`config.mk`:
```
export PLATFORM = ihp-sg13g2
export DESIGN_NAME = microwave_countdown_timer
export DESIGN_NICKNAME = d
export VERILOG_FILES = /design/src/rtl/microwave_countdown_timer_pkg.sv /design/src/rtl/microwave_countdown_timer_sec_prescaler.sv /design/src/rtl/microwave_countdown_timer.sv
export SDC_FILE = /design/constraint.sdc
export NUM_CORES = 1
export LEC_CHECK = 0
export ABC_AREA = 1
export ABC_CLOCK_PERIOD_IN_PS = 2570
export BUFFER_PORTS_ARGS = -buffer_cell sg13g2_buf_2
export CAP_MARGIN = 20
export CORE_AREA = 20 20 102 137
export CTS_BUF_LIST = sg13g2_buf_4 sg13g2_buf_8
export DETAILED_ROUTE_END_ITERATION = 8
export DIE_AREA = 0 0 122 157
export PLACE_DENSITY = 0.77
export SYNTH_ARGS = -nofsm -noshare
export SYNTH_HDL_FRONTEND = slang
export SYNTH_SLANG_ARGS = --single-unit
```
`constraint.sdc`:
```
create_clock -name clk -period 2.57 [get_ports clk]
set_input_delay 0.514 -clock clk [delete_from_list [all_inputs] [get_ports clk]]
set_output_delay 0.514 -clock clk [all_outputs]
set_load 0.02 [all_outputs]
```
`src/rtl/microwave_countdown_timer_pkg.sv`:
```
// Shared types and constants for the microwave countdown timer: FSM states,
// BCD limits and the three-digit cook time with its borrow-chain decrement.
package microwave_countdown_timer_pkg;

    localparam int BCD_W = 4;

    typedef logic [BCD_W-1:0] bcd_t;

    localparam bcd_t BCD_MAX       = 4'd9;
    localparam bcd_t SEC_TENS_WRAP = 4'd5;

    typedef enum logic [1:0] {
        ST_IDLE   = 2'd0,
        ST_RUN    = 2'd1,
        ST_PAUSED = 2'd2
    } state_t;

    typedef struct packed {
        bcd_t min;
        bcd_t tens;
        bcd_t ones;
    } cook_time_t;

    // Borrow into sec_tens wraps to 5, not 9: the display is m:ss.
    function automatic cook_time_t bcd_decrement(input cook_time_t t);
        cook_time_t r;
        r = t;
        if (t.ones != '0) begin
            r.ones = t.ones - bcd_t'(1);
        end else begin
            r.ones = BCD_MAX;
            if (t.tens != '0) begin
                r.tens = t.tens - bcd_t'(1);
            end else begin
                r.tens = SEC_TENS_WRAP;
                r.min  = t.min - bcd_t'(1);
            end
        end
        return r;
    endfunction

endpackage

```
`src/rtl/microwave_countdown_timer_sec_prescaler.sv`:
```
// One-second prescaler: counts enabled cycles and pulses tick on the wrap cycle.
// The count is held (not cleared) while disabled so a paused run resumes mid-second.
module microwave_countdown_timer_sec_prescaler #(
    parameter int TICKS_PER_SEC = 50000000,
    parameter int CNT_W         = 26
) (
    input  logic clk,
    input  logic reset,
    input  logic enable,
    input  logic clear,
    output logic tick
);

    localparam logic [CNT_W-1:0] LAST = CNT_W'(TICKS_PER_SEC - 1);

    logic [CNT_W-1:0] cnt;

    assign tick = enable && (cnt == LAST);

    always_ff @(posedge clk or posedge reset) begin
        if (reset) begin
            cnt <= '0;
        end else if (clear) begin
            cnt <= '0;
        end else if (enable) begin
            cnt <= tick ? '0 : cnt + CNT_W'(1);
        end
    end

endmodule

```
`src/rtl/microwave_countdown_timer.sv`:
```
// Microwave cook-time controller: keypad BCD entry, start/stop/pause, door
// interlock and a once-per-second countdown driving the 7-segment decoder.
module microwave_countdown_timer
    import microwave_countdown_timer_pkg::*;
#(
    parameter int TICKS_PER_SEC = 50000000,
    parameter int CNT_W         = 26
) (
    input  logic             clk,
    input  logic             reset,
    input  logic             digit_valid,
    input  logic [BCD_W-1:0] digit,
    input  logic             start,
    input  logic             stop,
    input  logic             door_closed,
    output logic [BCD_W-1:0] min,
    output logic [BCD_W-1:0] sec_tens,
    output logic [BCD_W-1:0] sec_ones,
    output logic             running,
    output logic             done
);

    state_t     state;
    cook_time_t tm;
    cook_time_t tm_dec;
    logic       tick;
    logic       presc_en;
    logic       presc_clr;

    // stop and door-open outrank the tick, so the prescaler must not advance then.
    assign presc_en  = (state == ST_RUN) && !stop && door_closed;
    assign presc_clr = (state == ST_IDLE) || ((state == ST_PAUSED) && stop);
    assign tm_dec    = bcd_decrement(tm);

    microwave_countdown_timer_sec_prescaler #(
        .TICKS_PER_SEC(TICKS_PER_SEC),
        .CNT_W        (CNT_W)
    ) u_prescaler (
        .clk   (clk),
        .reset (reset),
        .enable(presc_en),
        .clear (presc_clr),
        .tick  (tick)
    );

    always_ff @(posedge clk or posedge reset) begin
        if (reset) begin
            state   <= ST_IDLE;
            tm      <= '0;
            running <= 1'b0;
            done    <= 1'b0;
        end else begin
            done <= 1'b0;
            case (state)
                ST_IDLE: begin
                    if (stop) begin
                        tm <= '0;
                    end else if (start && door_closed && (tm != '0)) begin
                        state   <= ST_RUN;
                        running <= 1'b1;
                    end else if (digit_valid && (digit <= BCD_MAX)) begin
                        tm <= {tm.tens, tm.ones, digit};
                    end
                end
                ST_RUN: begin
                    if (stop || !door_closed) begin
                        state   <= ST_PAUSED;
                        running <= 1'b0;
                    end else if (tick) begin
                        tm <= tm_dec;
                        if (tm_dec == '0) begin
                            state   <= ST_IDLE;
                            running <= 1'b0;
                            done    <= 1'b1;
                        end
                    end
                end
                ST_PAUSED: begin
                    if (stop) begin
                        state <= ST_IDLE;
                        tm    <= '0;
                    end else if (start && door_closed) begin
                        state   <= ST_RUN;
                        running <= 1'b1;
                    end
                end
                default: begin
                    state   <= ST_IDLE;
                    running <= 1'b0;
                end
            endcase
        end
    end

    assign min      = tm.min;
    assign sec_tens = tm.tens;
    assign sec_ones = tm.ones;

endmodule
```
`ihp-sg13g2_excerpts/config.mk`:
```
# Some lines of ihp-sg13g2/config.mk
# A value set with ?= is a default, which the design's own settings replace.
export DONT_USE_CELLS += \
sg13g2_lgcp_1 \
sg13g2_sighold \
sg13g2_slgcp_1 \
sg13g2_dfrbp_2
export MIN_ROUTING_LAYER    ?= Metal2
export MAX_ROUTING_LAYER    ?= Metal5
```
`ihp-sg13g2_excerpts/tech.lef`:
```
# Some lines of ihp-sg13g2/lef/sg13g2_tech.lef
LAYER Metal2
  TYPE ROUTING ;
  DIRECTION VERTICAL ;
  PITCH 0.48 ;
  WIDTH 0.20 ;
END Metal2
LAYER Metal3
  TYPE ROUTING ;
  DIRECTION HORIZONTAL ;
  PITCH 0.42 ;
  WIDTH 0.20 ;
END Metal3
LAYER Metal4
  TYPE ROUTING ;
  DIRECTION VERTICAL ;
  PITCH 0.48 ;
  WIDTH 0.20 ;
END Metal4
LAYER Metal5
  TYPE ROUTING ;
  DIRECTION HORIZONTAL ;
  PITCH 0.42 ;
  WIDTH 0.20 ;
END Metal5
# Some lines of ihp-sg13g2/lef/sg13g2_stdcell.lef
SITE CoreSite
  CLASS CORE ;
  SIZE 0.48 BY 3.78 ;
END CoreSite
```
`ihp-sg13g2_excerpts/setRC.tcl`:
```
# Some lines of ihp-sg13g2/setRC.tcl
# Resistance in kohm and capacitance in pF, per um of wire. Final timing uses extracted values instead.
set_layer_rc -layer Metal2 -resistance 2.53519E-03 -capacitance 1.69121E-04
set_layer_rc -layer Metal3 -resistance 1.54329E-03 -capacitance 1.82832E-04
set_layer_rc -layer Metal4 -resistance 6.31424E-04 -capacitance 1.66454E-04
set_layer_rc -layer Metal5 -resistance 6.84051E-04 -capacitance 8.57431E-05
set_wire_rc -signal -resistance 2.07259E-03 -capacitance 1.73072E-04
set_wire_rc -clock -resistance 2.48603E-03 -capacitance 1.44812E-04
```
`ihp-sg13g2_excerpts/cells.lib`:
```
/* Parts of the Liberty data used for synthesis and timing (excerpt, values as in the source). It
   holds, for a selection of cell families, the type with the most instances after synthesis. It
   also covers part of the worst setup path after synthesis. Some of that path's arcs have their
   delay table, with only the index points near the path's slews and loads. The other tables are
   samples, cut to their first index points. Other cells, attributes and tables are omitted. */
/* ihp-sg13g2/lib/sg13g2_stdcell_typ_1p20V_25C.lib */
library (sg13g2_stdcell_typ_1p20V_25C) {
  delay_model : table_lookup;
  capacitive_load_unit (1,pf);
  leakage_power_unit : "1pW";
  time_unit : "1ns";
  voltage_unit : "1V";
  nom_temperature : 25;
  nom_voltage : 1.2;
  operating_conditions (sg13g2_stdcell_typ_1p20V_25C) {
    process : 1;
    temperature : 25;
    voltage : 1.2;
  }
  power_lut_template (POWER_7x7ds1) {
    variable_1 : input_transition_time;
    variable_2 : total_output_net_capacitance;
  }
  lu_table_template (TIMING_DELAY_7x7ds1) {
    variable_1 : input_net_transition;
    variable_2 : total_output_net_capacitance;
  }
  power_lut_template (passive_POWER_7x1ds1) {
    variable_1 : input_transition_time;
  }
  cell (sg13g2_buf_1) {
    area : 7.2576;
    pin (X) {
      direction : "output";
      function : "A";
      max_capacitance : 0.3;
      timing () {
        related_pin : "A";
        timing_sense : positive_unate;
        timing_type : combinational;
        cell_rise (TIMING_DELAY_7x7ds1) {
          index_1 ("0.0186, 0.0966");
          index_2 ("0.001, 0.0234, 0.039, 0.0648");
          values ( \
            "0.0497009, 0.115315, 0.158891, 0.230819", \
            "0.0829743, 0.149228, 0.192875, 0.26469" \
          );
        }
      }
    }
    pin (A) {
      direction : "input";
      capacitance : 0.00226339;
    }
  }
  cell (sg13g2_dfrbpq_1) {
    area : 48.9888;
    cell_leakage_power : 510.516;
    pin (Q) {
      direction : "output";
      function : "IQ";
      max_capacitance : 0.3;
    }
    pin (CLK) {
      direction : "input";
      capacitance : 0.00276968;
      internal_power () {
        rise_power (passive_POWER_7x1ds1) {
          index_1 ("0.0186, 0.0966, 0.174");
          values ( \
            "0.0110468, 0.0106605, 0.0106869" \
          );
        }
      }
    }
    pin (D) {
      direction : "input";
      capacitance : 0.00141962;
    }
    pin (RESET_B) {
      direction : "input";
      capacitance : 0.00508666;
    }
    ff (IQ,IQN) {
      clear : "RESET_B'";
      clocked_on : "CLK";
      next_state : "D";
    }
  }
  cell (sg13g2_inv_1) {
    area : 5.4432;
    cell_leakage_power : 63.0032;
    pin (Y) {
      direction : "output";
      function : "!(A)";
      max_capacitance : 0.3;
    }
    pin (A) {
      direction : "input";
      capacitance : 0.00286745;
    }
  }
  cell (sg13g2_inv_2) {
    area : 7.2576;
    pin (Y) {
      direction : "output";
      function : "!(A)";
      max_capacitance : 0.6;
      timing () {
        related_pin : "A";
        timing_sense : negative_unate;
        timing_type : combinational;
        cell_rise (TIMING_DELAY_7x7ds1) {
          index_1 ("0.0186, 0.0966, 0.174");
          index_2 ("0.001, 0.0468");
          values ( \
            "0.0178818, 0.0843021", \
            "0.0336635, 0.126716", \
            "0.0413265, 0.160105" \
          );
        }
      }
    }
    pin (A) {
      direction : "input";
      capacitance : 0.00567488;
    }
  }
  cell (sg13g2_nand2_1) {
    area : 7.2576;
    cell_leakage_power : 81.2456;
    pin (Y) {
      direction : "output";
      function : "!(A*B)";
      max_capacitance : 0.3;
      timing () {
        related_pin : "B";
        timing_sense : negative_unate;
        timing_type : combinational;
        cell_rise (TIMING_DELAY_7x7ds1) {
          index_1 ("0.0186, 0.0966");
          index_2 ("0.001, 0.0234");
          values ( \
            "0.0264791, 0.090237", \
            "0.0522366, 0.133473" \
          );
        }
        cell_fall (TIMING_DELAY_7x7ds1) {
          index_1 ("0.0186, 0.0966, 0.174");
          index_2 ("0.001, 0.0234");
          values ( \
            "0.0350609, 0.128175", \
            "0.0596944, 0.16506", \
            "0.0739712, 0.196359" \
          );
        }
      }
      internal_power () {
        related_pin : "B";
        rise_power (POWER_7x7ds1) {
          index_1 ("0.0186, 0.0966");
          index_2 ("0.001, 0.0234, 0.039");
          values ( \
            "0.00191815, 0.00206323, 0.00203896", \
            "0.00176814, 0.00192937, 0.00193448" \
          );
        }
      }
    }
    pin (A) {
      direction : "input";
      capacitance : 0.00288593;
    }
    pin (B) {
      direction : "input";
      capacitance : 0.00297812;
    }
  }
  cell (sg13g2_nand3_1) {
    area : 9.072;
    pin (Y) {
      direction : "output";
      function : "!(A*B*C)";
      max_capacitance : 0.3;
      timing () {
        related_pin : "B";
        timing_sense : negative_unate;
        timing_type : combinational;
        cell_fall (TIMING_DELAY_7x7ds1) {
          index_1 ("0.0966, 0.174");
          index_2 ("0.001, 0.0234, 0.039");
          values ( \
            "0.0793009, 0.223065, 0.316535", \
            "0.0964369, 0.254611, 0.349713" \
          );
        }
      }
    }
    pin (A) {
      direction : "input";
      capacitance : 0.00287977;
    }
    pin (B) {
      direction : "input";
      capacitance : 0.00300949;
    }
    pin (C) {
      direction : "input";
      capacitance : 0.00297917;
    }
  }
  cell (sg13g2_nor2_1) {
    area : 7.2576;
    cell_leakage_power : 82.9235;
    pin (Y) {
      direction : "output";
      function : "!(A+B)";
      max_capacitance : 0.3;
      timing () {
        related_pin : "B";
        timing_sense : negative_unate;
        timing_type : combinational;
        cell_rise (TIMING_DELAY_7x7ds1) {
          index_1 ("0.0186, 0.0966");
          index_2 ("0.001, 0.0234");
          values ( \
            "0.0354437, 0.167884", \
            "0.0583183, 0.203188" \
          );
        }
        cell_fall (TIMING_DELAY_7x7ds1) {
          index_1 ("0.0186, 0.0966, 0.174");
          index_2 ("0.001, 0.0234");
          values ( \
            "0.0219387, 0.0737406", \
            "0.0431965, 0.119781", \
            "0.0545436, 0.154157" \
          );
        }
      }
    }
    pin (A) {
      direction : "input";
      capacitance : 0.00304068;
    }
    pin (B) {
      direction : "input";
      capacitance : 0.00291906;
    }
  }
}
```
Use of the excerpt's cells after synthesis
cells by type
  cell type         count  total area (sq um)
  nand2_1           80     580.6
  inv_1             49     266.7
  dfrbpq_1          42     2,057.5
  nor2_1            42     304.8
  nand3_1           28     254.0
  buf_1             2      14.5
  inv_2             1      7.3
  other types (21)  101    1,057.8
  total             345    4,543.3

Cell delays on the worst setup path before layout
OpenSTA, ideal clock, no wires.

start of the path
  path type = input -> register
  input arrival = 0.5140 ns

arc by arc
  cell type  pins    edge in and out  input slew (ns)  load capacitance (pF)  cell delay (ns)
  inv_1      A -> Y  rise -> fall     0.0000           0.0028                 0.0190
  nor2_1     B -> Y  fall -> rise     0.0122           0.0058                 0.0620
  nand2_1    A -> Y  rise -> fall     0.0652           0.0087                 0.0800
  nor2_1     B -> Y  fall -> rise     0.0681           0.0031                 0.0631
  nand2_1    B -> Y  rise -> fall     0.0539           0.0031                 0.0553
  nor2_1     A -> Y  fall -> rise     0.0353           0.0059                 0.0761
  nor2_1     B -> Y  rise -> fall     0.0690           0.0232                 0.1030
  inv_2      A -> Y  fall -> rise     0.1031           0.0296                 0.0938
  buf_1      A -> X  rise -> rise     0.0791           0.0306                 0.1617
  nand3_1    B -> Y  rise -> fall     0.1329           0.0029                 0.0998
  nand2_1    B -> Y  fall -> rise     0.0622           0.0014                 0.0422

end of the path
  arrival time = 1.3701 ns
  data required time = 2.4516 ns
  path slack = 1.0815 ns

==> results.json <==
{
  "hold_viol_final": 0,
  "cp-startpoint": "sec_ones[2]",
  "dp_slack_ns": 0.666,
  "hpwlAfterDp_mm": 6.31,
  "crit_path_end_kind": "register",
  "p_per_area_mw_per_mm2": 414,
  "syn_area_mm2": 0.00454,
  "io_pins": 24,
  "antenna_found_initial": 0,
  "combPwrFrac": 0.323,
  "clock.fmax_ghz": 0.559,
  "ir_worst_vdd_v": 0.00604,
  "clock-sinks": 42,
  "dr.pass1.iters": 4,
  "taps": 0,
  "final_max_slew_viol_count": 0,
  "final_area_mm2": 0.00497,
  "drive_gt1_frac": 0.133,
  "fin_ws_ns": 0.780,
  "reg2reg_depth": 11,
  "path_max_fanout": 7,
  "relSlewSlack": 0.861,
  "gp_congestion": 0.532,
  "worst_path_max_delay_cell": "nand4_1",
  "hold_end": "u_prescaler.cnt[21]",
  "finalCritPeriodShare": 0.697,
  "worstSkewPairLatency_ns": 0.23,
  "dieArea_mm2": 0.0192,
  "syn_inst": 345,
  "antenna_cells": 0,
  "rsz0062_at_grt": "no",
  "critPathBufInv": 1,
  "grt_pass1_vias": 2123,
  "cp_common_cell": "nand2_1",
  "ys_warn_count": 1,
  "rrSetupSlack_ns": 0.78,
  "drv_fanout": 0,
  "arrival_ns": 1.91,
  "period_needed_ns": 1.79,
  "max_cap_viol_count": 0,
  "hold_path_depth": 2,
  "rows": 30,
  "final_cell_mix": "nand2_1, inv_1, nor2_1, dfrbpq_1",
  "syn-num-nets": 355,
  "skew_ns": 0.00422,
  "synth_cell_types": 28,
  "wirelength_mm": 7.97,
  "worstHoldStart": "u_prescaler.cnt[21]",
  "power_mw": 2.06,
  "hold_buffers": 0,
  "cts_made_buffers": 9,
  "p_leak_nw": 281,
  "cts.repair.resized": 0,
  "viasPerCell": 6.02,
  "cts_tree": "done",
  "portBuffers": 23,
  "critPathLaunchType": "register",
  "p_seq_frac": 0.540,
  "p_switching_mw": 0.673,
  "tns_ns": 0,
  "grt_max_degree": 9,
  "internal_power_mw": 1.39,
  "r2r_start": "sec_ones[2]",
  "status": "finished clean",
  "initial_utilization": 0.491,
  "cts-root-buf": "buf_4",
  "drt_iter0_markers": 141,
  "postRouteAntennaNets": 0,
  "min_path_type": "reg2reg",
  "cp_slowest_stage_delay_ns": 0.33,
  "ys_ff_latch": 42,
  "critPathRequiredTime_ns": 2.69,
  "die_h_um": 157,
  "pwr-share-clk": 0.137,
  "ys_seq_area_frac": 0.453,
  "critPathTopFamily": "simple AND/OR/NAND/NOR gates",
  "postSynthAreaPerCell_um2": 13.2,
  "grt_overflow_total": 0,
  "fin_util": 0.537,
  "grt_pass1_wl_mm": 12.7,
  "wire_per_inst_um": 20.3,
  "worstSetupPathType": "reg2reg",
  "layout.nets": 398,
  "ctsLongestPathBuffers": 2,
  "syn2layout_area_growth_pct": 9.42,
  "core_mm2": 0.00925,
  "htreeDepth": 3,
  "final_common_cell": "nand2_1",
  "worstMarginPinSlew_ns": 0.347,
  "setup_viol": 0,
  "postPlaceCellArea_mm2": 0.00481,
  "synth_ff_type": "dfrbpq_1",
  "postCtsSetupRepairBufs": 0,
  "via_count": 2360,
  "drc": 0,
  "swShare": 0.327,
  "r2r-end": "sec_tens[1]",
  "cp_cell_sequence": "nor2_1 > nand4_1 > nor3_2 > nand4_1 > nand2_1 > nand2_1 > nand2_2 > nand2_2 > buf_1 > nand2_1 > nand2_1",
  "grt.total_usage": 0.0597,
  "die_w_um": 122,
  "clk_pin_slew_ns": 0.05
}
sequential cells by signal, summed over array words and instances, names as in the netlist:
signal and flops:
sec_tens 4, state 2, min 4, done 1
u_prescaler.cnt 26, running 1, sec_ones 4
power by group through the flow:
stage,clock network [mW],logic [mW],registers (mW)
final,0.282,0.665,1.11
after global routing,0.320,0.732,1.12
after CTS,0.295,0.665,1.11
after detailed placement,0,0.662,1.12
after global placement,0,0.648,1.12
after floorplan,0,0.435,1.14
cell type report:
cell class	instances	area [µm²]
fillers	545	4280
multi-input cells	249	2170
flip-flops and latches	42	2060
repair buffers	36	303
inverters	50	274
clock buffers	9	131
clock inverters	6	32.7
per-stage QoR:
| stage | hold slack, ns | instances |
|---|---|---|
| finish | 0.292 | 392 |
| floorplan | 0.270 | 345 |
| CTS | 0.297 | 392 |
| global route | 0.314 | 392 |
| detailed placement | 0.284 | 377 |
| global placement | 0.285 | 377 |
worst reg2reg max path: stages (launching register included):
cell      delay [ns]
dfrbpq_1        0.23
nor2_1          0.16
nand4_1         0.33
nor3_2          0.20
nand4_1         0.15
nand2_1         0.08
nand2_1         0.07
nand2_2         0.09
nand2_2         0.10
buf_1           0.16
nand2_1         0.06
nand2_1         0.05
logic make-up after synthesis:
family                 synth area share
flip-flops                        0.453
AO/OA/AOI/OAI                    0.0931
AND/OR/NAND/NOR                   0.369
buffers and inverters            0.0687
XOR/XNOR                         0.0160
metal layers:
metal	GRT usage	vias to the layer above	routed length, µm
Metal5	0	-	0
Metal4	0	0	328
Metal3	0.0808	64	3120
Metal2	0.168	1061	4520
Metal1	-	1235	-
synthesized netlist by cell type (2+ instances only):
master / n / area [µm²]
a21oi_1: 14 / 127
and3_1: 2 / 25.4
buf_1: 2 / 14.5
dfrbpq_1: 42 / 2060
inv_1: 49 / 267
nand2_1: 80 / 581
nand2_2: 6 / 65.3
nand3_1: 28 / 254
nand3b_1: 2 / 25.4
nand4_1: 7 / 76.2
nor2_1: 42 / 305
nor2_2: 6 / 65.3
nor2b_1: 6 / 54.4
nor3_1: 12 / 109
nor3_2: 4 / 65.3
o21ai_1: 28 / 254
xnor2_1: 4 / 58.1
worst max-delay path by stage:
stage	end	cells after the start	slack, ns
final	sec_tens[1]	11	0.78
after detailed placement	sec_tens[1]	13	0.67
after global routing	min[3]	13	0.59
after global placement	min[3]	13	0.74
after CTS	sec_tens[1]	13	0.81
after floorplan	sec_ones[0]	11	1.08
No activity file was read; power rests on OpenSTA's default activity.
